### src/rtl/rvfi_mon_pkg.sv
// Shared types and helpers for the RVFI commit-stream monitor.
// Provides the tracker FSM encoding, a lane popcount and the lane-slice
// offset helper used on the packed pc/order buses.
package rvfi_mon_pkg;

  typedef enum logic [1:0] {
    RUN     = 2'd0,
    HALTED  = 2'd1,
    TIMEOUT = 2'd2
  } tracker_state_t;

  // Widest lane vector the popcount helper accepts (NUM_LANES must not exceed it).
  localparam int MAX_LANES = 32;

  // Width of a single PC field on the packed pc_rdata/pc_wdata buses.
  localparam int PC_W = 32;

  // Number of set bits in a lane vector, zero-extended to MAX_LANES.
  function automatic logic [5:0] popcount(input logic [MAX_LANES-1:0] bits);
    logic [5:0] cnt;
    cnt = '0;
    for (int i = 0; i < MAX_LANES; i++) begin
      cnt = cnt + 6'(bits[i]);
    end
    return cnt;
  endfunction

  // Bit offset of lane 'lane' on a packed bus whose fields are 'width' bits.
  function automatic int lane_lsb(input int lane, input int width);
    return lane * width;
  endfunction

endpackage

### src/rtl/commit_order_gen.sv
// Purely combinational order generator: each lane gets the registered base
// plus the number of valid lanes older than it, and the cycle total is the
// popcount of all valid lanes.
module commit_order_gen
  import rvfi_mon_pkg::*;
#(
  parameter int NUM_LANES = 2,
  parameter int ORDER_W   = 64
) (
  input  logic [ORDER_W-1:0]           total_commits,
  input  logic [NUM_LANES-1:0]         commit_valid,
  output logic [NUM_LANES*ORDER_W-1:0] order,
  output logic [ORDER_W-1:0]           cycle_count
);

  logic [ORDER_W-1:0] prefix;

  // Running prefix count over lanes in program order (lane 0 oldest).
  always_comb begin
    prefix = '0;
    order  = '0;
    for (int i = 0; i < NUM_LANES; i++) begin
      order[lane_lsb(i, ORDER_W) +: ORDER_W] = total_commits + prefix;
      if (commit_valid[i]) begin
        prefix = prefix + ORDER_W'(1);
      end
    end
    cycle_count = prefix;
  end

endmodule

### src/rtl/rvfi_commit_tracker.sv
// Multi-lane RVFI commit tracker: assigns per-lane order numbers, counts
// retired instructions, detects a debounced self-loop halt and a no-commit
// watchdog, and reports a sticky RUN/HALTED/TIMEOUT status.
module rvfi_commit_tracker
  import rvfi_mon_pkg::*;
#(
  parameter int NUM_LANES      = 2,
  parameter int ORDER_W        = 64,
  parameter int HALT_REPEAT    = 2,
  parameter int TIMEOUT_CYCLES = 1024
) (
  input  logic                         clk,
  input  logic                         rst,
  input  logic                         clear,
  input  logic [NUM_LANES-1:0]         commit_valid,
  input  logic [NUM_LANES*32-1:0]      pc_rdata,
  input  logic [NUM_LANES*32-1:0]      pc_wdata,
  output logic [NUM_LANES*ORDER_W-1:0] order,
  output logic [ORDER_W-1:0]           total_commits,
  output logic                         halt,
  output logic                         timeout,
  output logic [1:0]                   state
);

  localparam int LOOP_W = $clog2(HALT_REPEAT + 1);
  localparam int IDLE_W = $clog2(TIMEOUT_CYCLES + 1);

  tracker_state_t       state_q;
  logic [LOOP_W-1:0]    loop_cnt;
  logic [LOOP_W-1:0]    loop_cnt_next;
  logic [IDLE_W-1:0]    idle_cnt;
  logic [IDLE_W-1:0]    idle_cnt_next;
  logic [ORDER_W-1:0]   cycle_count;
  logic [NUM_LANES-1:0] loop_lane;
  logic [NUM_LANES-1:0] non_loop_lane;
  logic                 halt_hit;
  logic                 idle_hit;
  int                   loop_tail;
  int                   loop_sum;

  assign state = state_q;

  commit_order_gen #(
    .NUM_LANES (NUM_LANES),
    .ORDER_W   (ORDER_W)
  ) u_order_gen (
    .total_commits (total_commits),
    .commit_valid  (commit_valid),
    .order         (order),
    .cycle_count   (cycle_count)
  );

  // Classify each valid lane as a self-loop (jumps to itself) or not.
  always_comb begin
    loop_lane = '0;
    for (int i = 0; i < NUM_LANES; i++) begin
      loop_lane[i] = commit_valid[i] &&
                     (pc_wdata[lane_lsb(i, PC_W) +: PC_W] ==
                      pc_rdata[lane_lsb(i, PC_W) +: PC_W]);
    end
    non_loop_lane = commit_valid & ~loop_lane;
  end

  // Next self-loop streak: extend it, restart after the youngest non-loop lane, or hold.
  always_comb begin
    loop_tail = 0;
    for (int i = 0; i < NUM_LANES; i++) begin
      if (non_loop_lane[i]) begin
        loop_tail = 0;
      end else if (loop_lane[i]) begin
        loop_tail = loop_tail + 1;
      end
    end
    if (commit_valid == '0) begin
      loop_sum = int'(loop_cnt);
    end else if (non_loop_lane == '0) begin
      loop_sum = int'(loop_cnt) + int'(popcount(MAX_LANES'(commit_valid)));
    end else begin
      loop_sum = loop_tail;
    end
    if (loop_sum > HALT_REPEAT) begin
      loop_sum = HALT_REPEAT;
    end
    loop_cnt_next = LOOP_W'(loop_sum);
    halt_hit      = (loop_sum >= HALT_REPEAT);
  end

  // Next idle count: any commit restarts it, otherwise count up to the watchdog limit.
  always_comb begin
    if (|commit_valid) begin
      idle_cnt_next = '0;
    end else if (idle_cnt == IDLE_W'(TIMEOUT_CYCLES)) begin
      idle_cnt_next = idle_cnt;
    end else begin
      idle_cnt_next = idle_cnt + IDLE_W'(1);
    end
    idle_hit = (idle_cnt_next == IDLE_W'(TIMEOUT_CYCLES));
  end

  // Counters and sticky status FSM; clear restarts everything and wins over commits.
  always_ff @(posedge clk or posedge rst) begin
    if (rst) begin
      state_q       <= RUN;
      total_commits <= '0;
      loop_cnt      <= '0;
      idle_cnt      <= '0;
      halt          <= 1'b0;
      timeout       <= 1'b0;
    end else if (clear) begin
      state_q       <= RUN;
      total_commits <= '0;
      loop_cnt      <= '0;
      idle_cnt      <= '0;
      halt          <= 1'b0;
      timeout       <= 1'b0;
    end else begin
      case (state_q)
        RUN: begin
          total_commits <= total_commits + cycle_count;
          loop_cnt      <= loop_cnt_next;
          idle_cnt      <= idle_cnt_next;
          if (halt_hit) begin
            state_q <= HALTED;
            halt    <= 1'b1;
          end else if (idle_hit) begin
            state_q <= TIMEOUT;
            timeout <= 1'b1;
          end
        end
        HALTED, TIMEOUT: begin
          state_q <= state_q;
        end
        default: begin
          state_q <= RUN;
        end
      endcase
    end
  end

endmodule

### config.mk
export PLATFORM = ihp-sg13g2
export DESIGN_NAME = rvfi_commit_tracker
export DESIGN_NICKNAME = d
export VERILOG_FILES = /design/src/rtl/rvfi_mon_pkg.sv /design/src/rtl/commit_order_gen.sv /design/src/rtl/rvfi_commit_tracker.sv
export SDC_FILE = /design/constraint.sdc
export NUM_CORES = 1
export LEC_CHECK = 0
export CORE_ASPECT_RATIO = 1.5
export CORE_MARGIN = 30
export CORE_UTILIZATION = 45
export CTS_BUF_LIST = sg13g2_buf_16
export DETAILED_ROUTE_END_ITERATION = 8
export DONT_BUFFER_PORTS = 1
export MAX_ROUTING_LAYER = Metal4
export PLACE_DENSITY = 0.62
export SLEW_MARGIN = 40
export SYNTH_ARGS = -nofsm -noshare
export SYNTH_HDL_FRONTEND = slang
export SYNTH_SLANG_ARGS = --single-unit
### constraint.sdc
create_clock -name clk -period 4.9 [get_ports clk]
set_input_delay 0.49 -clock clk [delete_from_list [all_inputs] [get_ports clk]]
set_output_delay 0.49 -clock clk [all_outputs]
set_load 0.01 [all_outputs]
==> results.cfg, run 1 <==
[run_status]
status = complete, but fails checks
violations = fanout limit

[final_layout]
antenna_cells = 0
nets = 932
layout-drive-gt1-share = 0.0283
num-fill-cells = 1647
areaGrowthSynthToFinish_pct = -1.75
final_core_util = 0.450

[critical_path]
crit_path_end_kind = primary output
worst_setup_path_start_kind = register
crit_arrival_ps = 2700
rr_endpoint = total_commits[54]
reg2reg_setup_slack_ps = 2470
crit_required_ps = 4410
worstRegToRegCells = 6
crit_fanout = 8
timing.rr.start = total_commits[9]
crit_type = reg2out

[clock_network]
cts_hold_buf = 0
insertion_delay_ps = 220
clk_path_buf_depth = 2
clk_pin_slew_ps = 30
postCtsResizedCells = 0
cts_setup_buffers = 0
cts_tree = done
cts_max_level = 4
cts_buffers = 17
cts-root-buf = buf_16
clock_sinks = 81

[routing]
wl_per_cell_um = 45.5
postRouteAntennaNets = 0
dr_wl_metal3_mm = 16.7
wl_mm = 36.9
wl_metal2_mm = 18.1
dr_wl_metal4_mm = 2.11
dr_total_vias = 6097
firstDrtPassIters = 4
routed_via_density = 7.51
route.detailed.drc = 0
drtIter0Drc = 398

[grt]
grt_antenna_before_repair = 0
grt.overflow.total = 0
grt_pass1_wl_mm = 52.2
grt_pass1_vias = 6002
grt_max_degree = 78
grtUsageTotal = 0.130

[place]
gp_congestion = 0.950
dpl.hpwl_mm = 30.8
portBuffers = 0

[yosys]
synth-main-ff-cell = dfrbpq_1
ys_seq_elements = 81
synth_fp_nets = 1031
synth_area_leaders = dfrbpq_1 32%, xnor2_1 16%, buf_1 6.9%
synth_top_area_frac = 0.321
synth_common_cells = 136 x xnor2_1, 117 x buf_1, 107 x nor2_1
ys_seq_area_frac = 0.321
yosysTopAreaCell = dfrbpq_1
synth_warnings = 1
syn-cell-area_mm2 = 0.0124
synth_most_common_cell = xnor2_1
syn_area_per_cell_um2 = 13.8
syn_inst = 898
synth_cell_type_count = 32

[timing]
min_period_ps = 3190
rsz0062_at_grt = false
relSlewSlack = 0.741
hold_viol = 0
setup_tns_ps = 0
drv_fanout = 1
setup_viol_count_final = 0
maxSlewViolCount = 0
max_freq_ghz = 0.313
finalClockSkew_ps = 4.05
post-route-period-util = 0.652
tightestPinTransition_ps = 648

[job]
maxCapViolations = 0

[pwr]
p_leak_nw = 978
fin_total_pwr_mw = 1.72
ir_worst_vdd_mv = 2.03
pwr_density_cell_mw_per_mm2 = 142

[die]
n_tap_cell = 0
die_w_um = 195
ios = 329
initial_core_util = 0.458
fp-row-count = 53
core_area_mm2 = 0.0270
die_area_mm2 = 0.0514
die_h_um = 263

[hold_path]
hp-start = idle_cnt[10]
worstHoldEndpoint = idle_cnt[10]
hold_path_depth = 2
hold_class = reg2reg
[worst max-delay path, cell delays in order (launching register included)]
cell	delay, ps
dfrbpq_1	340
nand4_1	410
nor3_2	360
nand4_1	640
nor4_2	370
nand4_1	190
xnor2_1	180
[sequential cells by signal, summed over array words and instances (netlist names)]
signal / count
halt: 1
timeout: 1
idle_cnt: 11
total_commits: 64
state: 2
loop_cnt: 2
[metrics by stage]
stage	cell area [um2]	setup WS [ps]	hold slack (ps)	cells
2_1_floorplan	12400	2800	288	898
3_3_place_gp	11300	1990	298	780
3_5_place_dp	11300	1920	308	780
4_1_cts	12100	1670	315	812
5_1_grt	12100	1450	340	812
6_report	12100	1710	312	812
[final cells by class]
cell class,instances,area [um2],share of cell area
repair buffers,42,305,0.0251
multi-input cells,635,6900,0.568
clock buffers,17,771,0.0635
flip-flops and latches,81,3970,0.327
clock inverters,15,81.6,0.00672
inverters,22,122,0.0100
[worst max-delay path by stage]
stage	end	slack (ps)	startpoint	cells after the start
3_3_place_gp	order[114]	1990	total_commits[9]	6
2_1_floorplan	halt	2800	rst	1
5_1_grt	order[114]	1450	total_commits[9]	6
3_5_place_dp	order[114]	1920	total_commits[9]	6
4_1_cts	order[114]	1670	total_commits[9]	6
6_report	order[118]	1710	total_commits[9]	6
[kinds of logic after synthesis]
| kind of cell | Yosys count | synth area share |
|---|---|---|
| and+or+nand+nor | 403 | 0.304 |
| buffers and inverters | 182 | 0.121 |
| xor gates and xnor gates | 180 | 0.211 |
| DFF | 81 | 0.321 |
| AOI/OAI and AO/OA | 51 | 0.0411 |
| muxes | 1 | 0.00147 |
[where the power goes]
part | switching, mW | internal [mW]
registers | 0.00867 | 0.902
logic | 0.0384 | 0.0311
clock network | 0.231 | 0.509
total | 0.278 | 1.44
[layout by cell type, fill, tap and decap left out]
master and count:
nor3_2 1, mux2_1 1, or4_1 2, nor4_2 4, and2_1 18, nor2_1 107, buf_1 42, inv_1 36
a21oi_1 20, nor3_1 36, xnor2_1 136, xor2_1 44, o21ai_1 17, nor2b_1 11, nand2b_1 5, nand3_1 29
dfrbpq_1 81, nor4_1 24, nand3b_1 2, a22oi_1 6, or3_1 1, and4_1 18, and3_1 18, inv_2 1
nand4_1 65, a21o_1 5, or2_1 5, a221oi_1 3, nand2_1 57, buf_16 17
[per-layer routing]
layer / up-vias / GRT usage / share of wire
Metal4: 0 / 0.00775 / 0.057
Metal1: 2814 / - / -
Metal5: - / - / 0
Metal2: 2985 / 0.234 / 0.49
Metal3: 298 / 0.145 / 0.45
Power figures use the tool's default switching activity.
==> run 2, diff against run 1 <==
- PLACE_DENSITY: 0.62 -> 0.65
- clock period: 4.9 -> 2.6 ns (I/O delays scaled with it)
==> run 2 against run 1 <==
The run still ends with fanout limit unresolved. Global-route usage fell by 0.12 points. Core utilization rose by 0.73 points. Register-to-register slack got worse by 1900 ps. Flip-flop and latch count did not move. First-iteration DRC count rose by 4.3%. Clock power rose by 88%. Largest cell class unchanged.
==> results.cfg, run 2 (synthesized netlist as in run 1, its figures left out) <==
[run_status]
status = complete, but fails checks
violations = fanout limit

[place]
portBuffers = 0
dpl.cell_count = 796
dpl.hpwl_mm = 30.4
gp_congestion = 0.897

[timing]
min_period_ps = 2410
finalClockSkew_ps = 4.79
setup_viol_count_final = 0
relSlewSlack = 0.821
post-route-period-util = 0.928
maxSlewViolCount = 0
max_freq_ghz = 0.414
hold_viol = 0
rsz0062_at_grt = true
tightestPinTransition_ps = 449
holdWs_ps = 118
drv_fanout = 1

[clock_network]
cts-root-buf = buf_16
clk_pin_slew_ps = 20
cts_tree = done
insertion_delay_ps = 210
cts_buffers = 17
clk_path_buf_depth = 2
cts_max_level = 4
clock_sinks = 81

[routing]
routed.top_layer = Metal4
route.detailed.drc = 0
wl_metal2_mm = 18.1
drtIter0Drc = 415
dr_wl_metal3_mm = 16.6
routed_via_density = 7.39
wl_per_cell_um = 43.9
firstDrtPassIters = 5
postRouteAntennaNets = 0
dr_total_vias = 6166
dr_wl_metal4_mm = 1.99
wl_mm = 36.6

[hold_path]
hold_class = in2reg

[pwr]
switchingPower_mw = 0.524
pwr_density_cell_mw_per_mm2 = 263
power_frac_clock = 0.430
p_sw_frac = 0.161
sequentialPowerShare = 0.528
ir_worst_vdd_mv = 7.31
p_leak_nw = 963
combPwrFrac = 0.042
cell_internal_pwr_mw = 2.72

[final_layout]
layout-drive-gt1-share = 0.0348
largest_reg_flops = 64
top_regs = total_commits (64), idle_cnt (11)
layout_common_cells = 136 x xnor2_1, 107 x nor2_1, 81 x dfrbpq_1
regMostFlops = total_commits
final_core_util = 0.457
antenna_cells = 0
areaGrowthSynthToFinish_pct = -0.161
nets = 954
final_common_cell = xnor2_1
instances_no_fill = 834

[die]
n_tap_cell = 0
die_area_mm2 = 0.0514
ios = 329
die_h_um = 263
core_area_mm2 = 0.0270
initial_core_util = 0.458
die_w_um = 195
fp-row-count = 53

[grt]
grt_antenna_before_repair = 0
grt_max_degree = 78
grt.overflow.total = 0
grt_pass1_wl_mm = 51.7
grt_pass1_vias = 5967
grtUsageTotal = 0.129

[critical_path]
worst_setup_path_start_kind = register
max_stage_delay_ps = 300
crit_path_end_kind = primary output
crit_chain = and4_1, buf_1, and2_1, nand4_1, buf_1, nor4_2, nand4_1, xnor2_1
crit_fanout = 7
crit_arrival_ps = 2150
crit_required_ps = 2340
cp_slowest_cell = dfrbpq_1
crit_type = reg2out

[job]
maxCapViolations = 0
run 2: worst paths after layout:
check	start	slack, ps	end	cells past startpoint
max	total_commits[4]	190	order[118]	8
min	clear	120	total_commits[12]	1
min reg2reg	idle_cnt[10]	320	idle_cnt[10]	2
max reg2reg	total_commits[34]	560	total_commits[63]	6
min in group asynchronous	rst	330	total_commits[3]	1
max in group asynchronous	rst	1570	halt	4
run 2: area by class of cell:
cell class,count,area (um2)
clock inverters,15,81.6
flip-flops and latches,81,3970
fillers,1660,14700
multi-input cells,635,6920
inverters,22,122
clock buffers,17,771
repair buffers,64,483
run 2: critical path, delay by kind of cell, from the launching register on:
| kind | cells | cell delay (ps) |
|---|---|---|
| XOR/XNOR | 1 | 180 |
| buffers and inverters | 2 | 370 |
| flip-flops | 1 | 300 |
| AND/OR/NAND/NOR | 5 | 1080 |
run 2: through the flow:
stage / setup TNS, ps / power [mW] / instance area, um2 / setup WS (ps)
6_report: 0 / 3.25 / 12300 / 187
4_1_cts: 0 / 3.26 / 12300 / 15.4
3_3_place_gp: 0 / 1.86 / 11400 / 303
3_5_place_dp: 0 / 1.87 / 11400 / 254
2_1_floorplan: 0 / 1.85 / 12400 / 728
5_1_grt: -6.84 / 3.33 / 12300 / -6.84
run 2: repair_timing:
| action | 4_1_cts | 5_1_grt |
|---|---|---|
| hold endpoints to repair | 0 | 0 |
| setup endpoints to repair | 0 | 11 |
| hold buffers | 0 | 0 |
| setup buffers | 0 | 6 |
| resized for setup | 0 | 2 |
run 2: routing by layer:
layer	vias to the layer above	GRT usage
Metal3	298	0.145
Metal4	0	0.00439
Metal5	-	-
Metal1	2866	-
Metal2	3002	0.233
run 2: power groups by stage:
stage,Clock [mW],Sequential [mW],Combinational (mW)
after global routing,1.46,1.71,0.154
after floorplan,0,1.72,0.127
after CTS,1.41,1.71,0.138
after global placement,0,1.73,0.135
after detailed placement,0,1.73,0.138
final,1.39,1.71,0.137
==> run 3, diff against run 2 <==
- CTS_BUF_LIST: sg13g2_buf_16 -> default
==> run 3 against run 2 <==
The run still ends with fanout limit unresolved. First-iteration DRC count fell by 7.5%. Sequential share of layout area rose by 0.062 points. Cell area fell by 0.15%. Critical path depth fell by 1. Core utilization fell by 0.067 points. Final cell count did not move. Non-clock buffer count did not move. Routed wire length barely moved. Clock skew barely moved. Register-to-register slack got worse by 30 ps. Combinational power barely moved.
==> results.cfg, run 3 (synthesized netlist as in run 1, its figures left out) <==
[timing]
drv_fanout = 1
hold_viol = 0
finalClockSkew_ps = 4.54
relSlewSlack = 0.824
max_freq_ghz = 0.416
rsz0062_at_grt = false
setup_viol_count_final = 0
setup_tns_ps = 0
min_period_ps = 2400
tightestPinTransition_ps = 442
maxSlewViolCount = 0
post-route-period-util = 0.923

[critical_path]
worstRegToRegCells = 8
crit_required_ps = 2340
crit_path_end_kind = primary output
timing.rr.start = total_commits[12]
crit_type = reg2out
crit_arrival_ps = 2140
rr_endpoint = total_commits[63]
reg2reg_setup_slack_ps = 530
worst_setup_path_start_kind = register
crit_fanout = 7

[routing]
drtIter0Drc = 384
firstDrtPassIters = 4
dr_wl_metal4_mm = 1.82
wl_mm = 36.6
wl_per_cell_um = 43.9
postRouteAntennaNets = 0
dr_wl_metal3_mm = 16.6
route.detailed.drc = 0
routed.top_layer = Metal4
wl_metal2_mm = 18.2
routed_via_density = 7.34
dr_total_vias = 6125

[final_layout]
areaGrowthSynthToFinish_pct = -0.308
instances_no_fill = 834
largest_reg_flops = 64
final_common_cell = xnor2_1
num-fill-cells = 1663
top_regs = total_commits (64), idle_cnt (11)
antenna_cells = 0
regMostFlops = total_commits
layout_common_cells = 136 x xnor2_1, 107 x nor2_1, 80 x dfrbpq_1
nets = 954
layout-drive-gt1-share = 0.0372

[pwr]
sequentialPowerShare = 0.532
p_sw_frac = 0.162
switchingPower_mw = 0.522
pwr_density_cell_mw_per_mm2 = 261
combPwrFrac = 0.043
ir_worst_vdd_mv = 4.05
p_leak_nw = 963
cell_internal_pwr_mw = 2.70
power_frac_clock = 0.426

[die]
die_h_um = 263
initial_core_util = 0.458
die_area_mm2 = 0.0514
ios = 329
die_w_um = 195
fp-row-count = 53
core_area_mm2 = 0.0270
n_tap_cell = 0

[job]
maxCapViolations = 0

[place]
portBuffers = 0
dpl.hpwl_mm = 30.4
dpl.cell_count = 796
gp_congestion = 0.897

[clock_network]
insertion_delay_ps = 300
clock_sinks = 81
cts_hold_buf = 0
cts_tree = done
cts_max_level = 4
clk_pin_slew_ps = 30
cts_buffers = 17
cts-root-buf = buf_8
clk_path_buf_depth = 2

[run_status]
violations = fanout limit
status = complete, but fails checks

[grt]
grt.overflow.total = 0
grtUsageTotal = 0.130
grt_max_degree = 78
grt_pass1_wl_mm = 51.9
grt_antenna_before_repair = 0
grt_pass1_vias = 5982

[hold_path]
hold_path_depth = 1
hold_class = in2reg
worstHoldEndpoint = total_commits[12]
hp-start = clear
[run 3: cell count changes in the layout (fill, tap and decap cells not counted)]
cell / before / now
buf_16: 17 / 16
buf_2: 2 / 3
buf_4: 2 / 1
buf_8: 0 / 1
dfrbpq_1: 81 / 80
dfrbpq_2: 0 / 1
nor3_1: 35 / 34
nor3_2: 2 / 3
[run 3: what timing repair did]
item                       in CTS  in global routing
setup buffers                   4                  2
resized for setup               0                  4
pin swaps                       2                  2
setup endpoints to repair       2                 10
cloned                          0                  0
[run 3: power groups by stage]
stage | clock network (mW) | logic [mW] | registers (mW)
2_1_floorplan | 0 | 0.127 | 1.72
3_3_place_gp | 0 | 0.135 | 1.73
3_5_place_dp | 0 | 0.138 | 1.73
4_1_cts | 1.39 | 0.138 | 1.71
5_1_grt | 1.44 | 0.154 | 1.71
6_report | 1.37 | 0.137 | 1.71
[run 3: critical path, cell delays in order, from the launching register on]
cell and delay (ps):
dfrbpq_1 290, and4_1 250, buf_1 160, nand3_1 330
nor3_1 240, nand2_1 240, nor2_1 140, xor2_1 190
[run 3: metrics by stage]
step                power (mW)  hold slack [ps]  setup WS (ps)  utilization  area, um2
detailed placement        1.87              306            254        0.422      11400
floorplan                 1.85              288            728            -      12400
global route              3.31             81.9           3.35        0.456      12300
CTS                       3.24             75.5           11.3        0.455      12300
global placement          1.86              316            303        0.422      11400
finish                    3.22             36.2            199        0.456      12300
[run 3: layer usage]
metal / track usage / up-vias
Metal1: - / 2860
Metal2: 0.233 / 2992
Metal3: 0.146 / 273
Metal4: 0.00473 / 0
Metal5: - / -
[run 3: cell type report]
class | instances | area [um2] | area share
Multi-Input combinational cell | 635 | 6930 | 0.562
Inverter | 22 | 122 | 0.00986
Clock inverter | 15 | 81.6 | 0.00662
Timing Repair Buffer | 64 | 477 | 0.0387
Sequential cell | 81 | 3970 | 0.322
Clock buffer | 17 | 749 | 0.0608
[run 3: worst max-delay path by stage]
stage,start,end,slack [ps],depth (start not counted)
after floorplan,rst,halt,730,1
after global placement,total_commits[10],order[114],300,7
after detailed placement,total_commits[11],order[118],250,7
after CTS,total_commits[26],order[125],10,6
after global routing,total_commits[26],order[125],3,6
final,total_commits[5],order[113],200,7
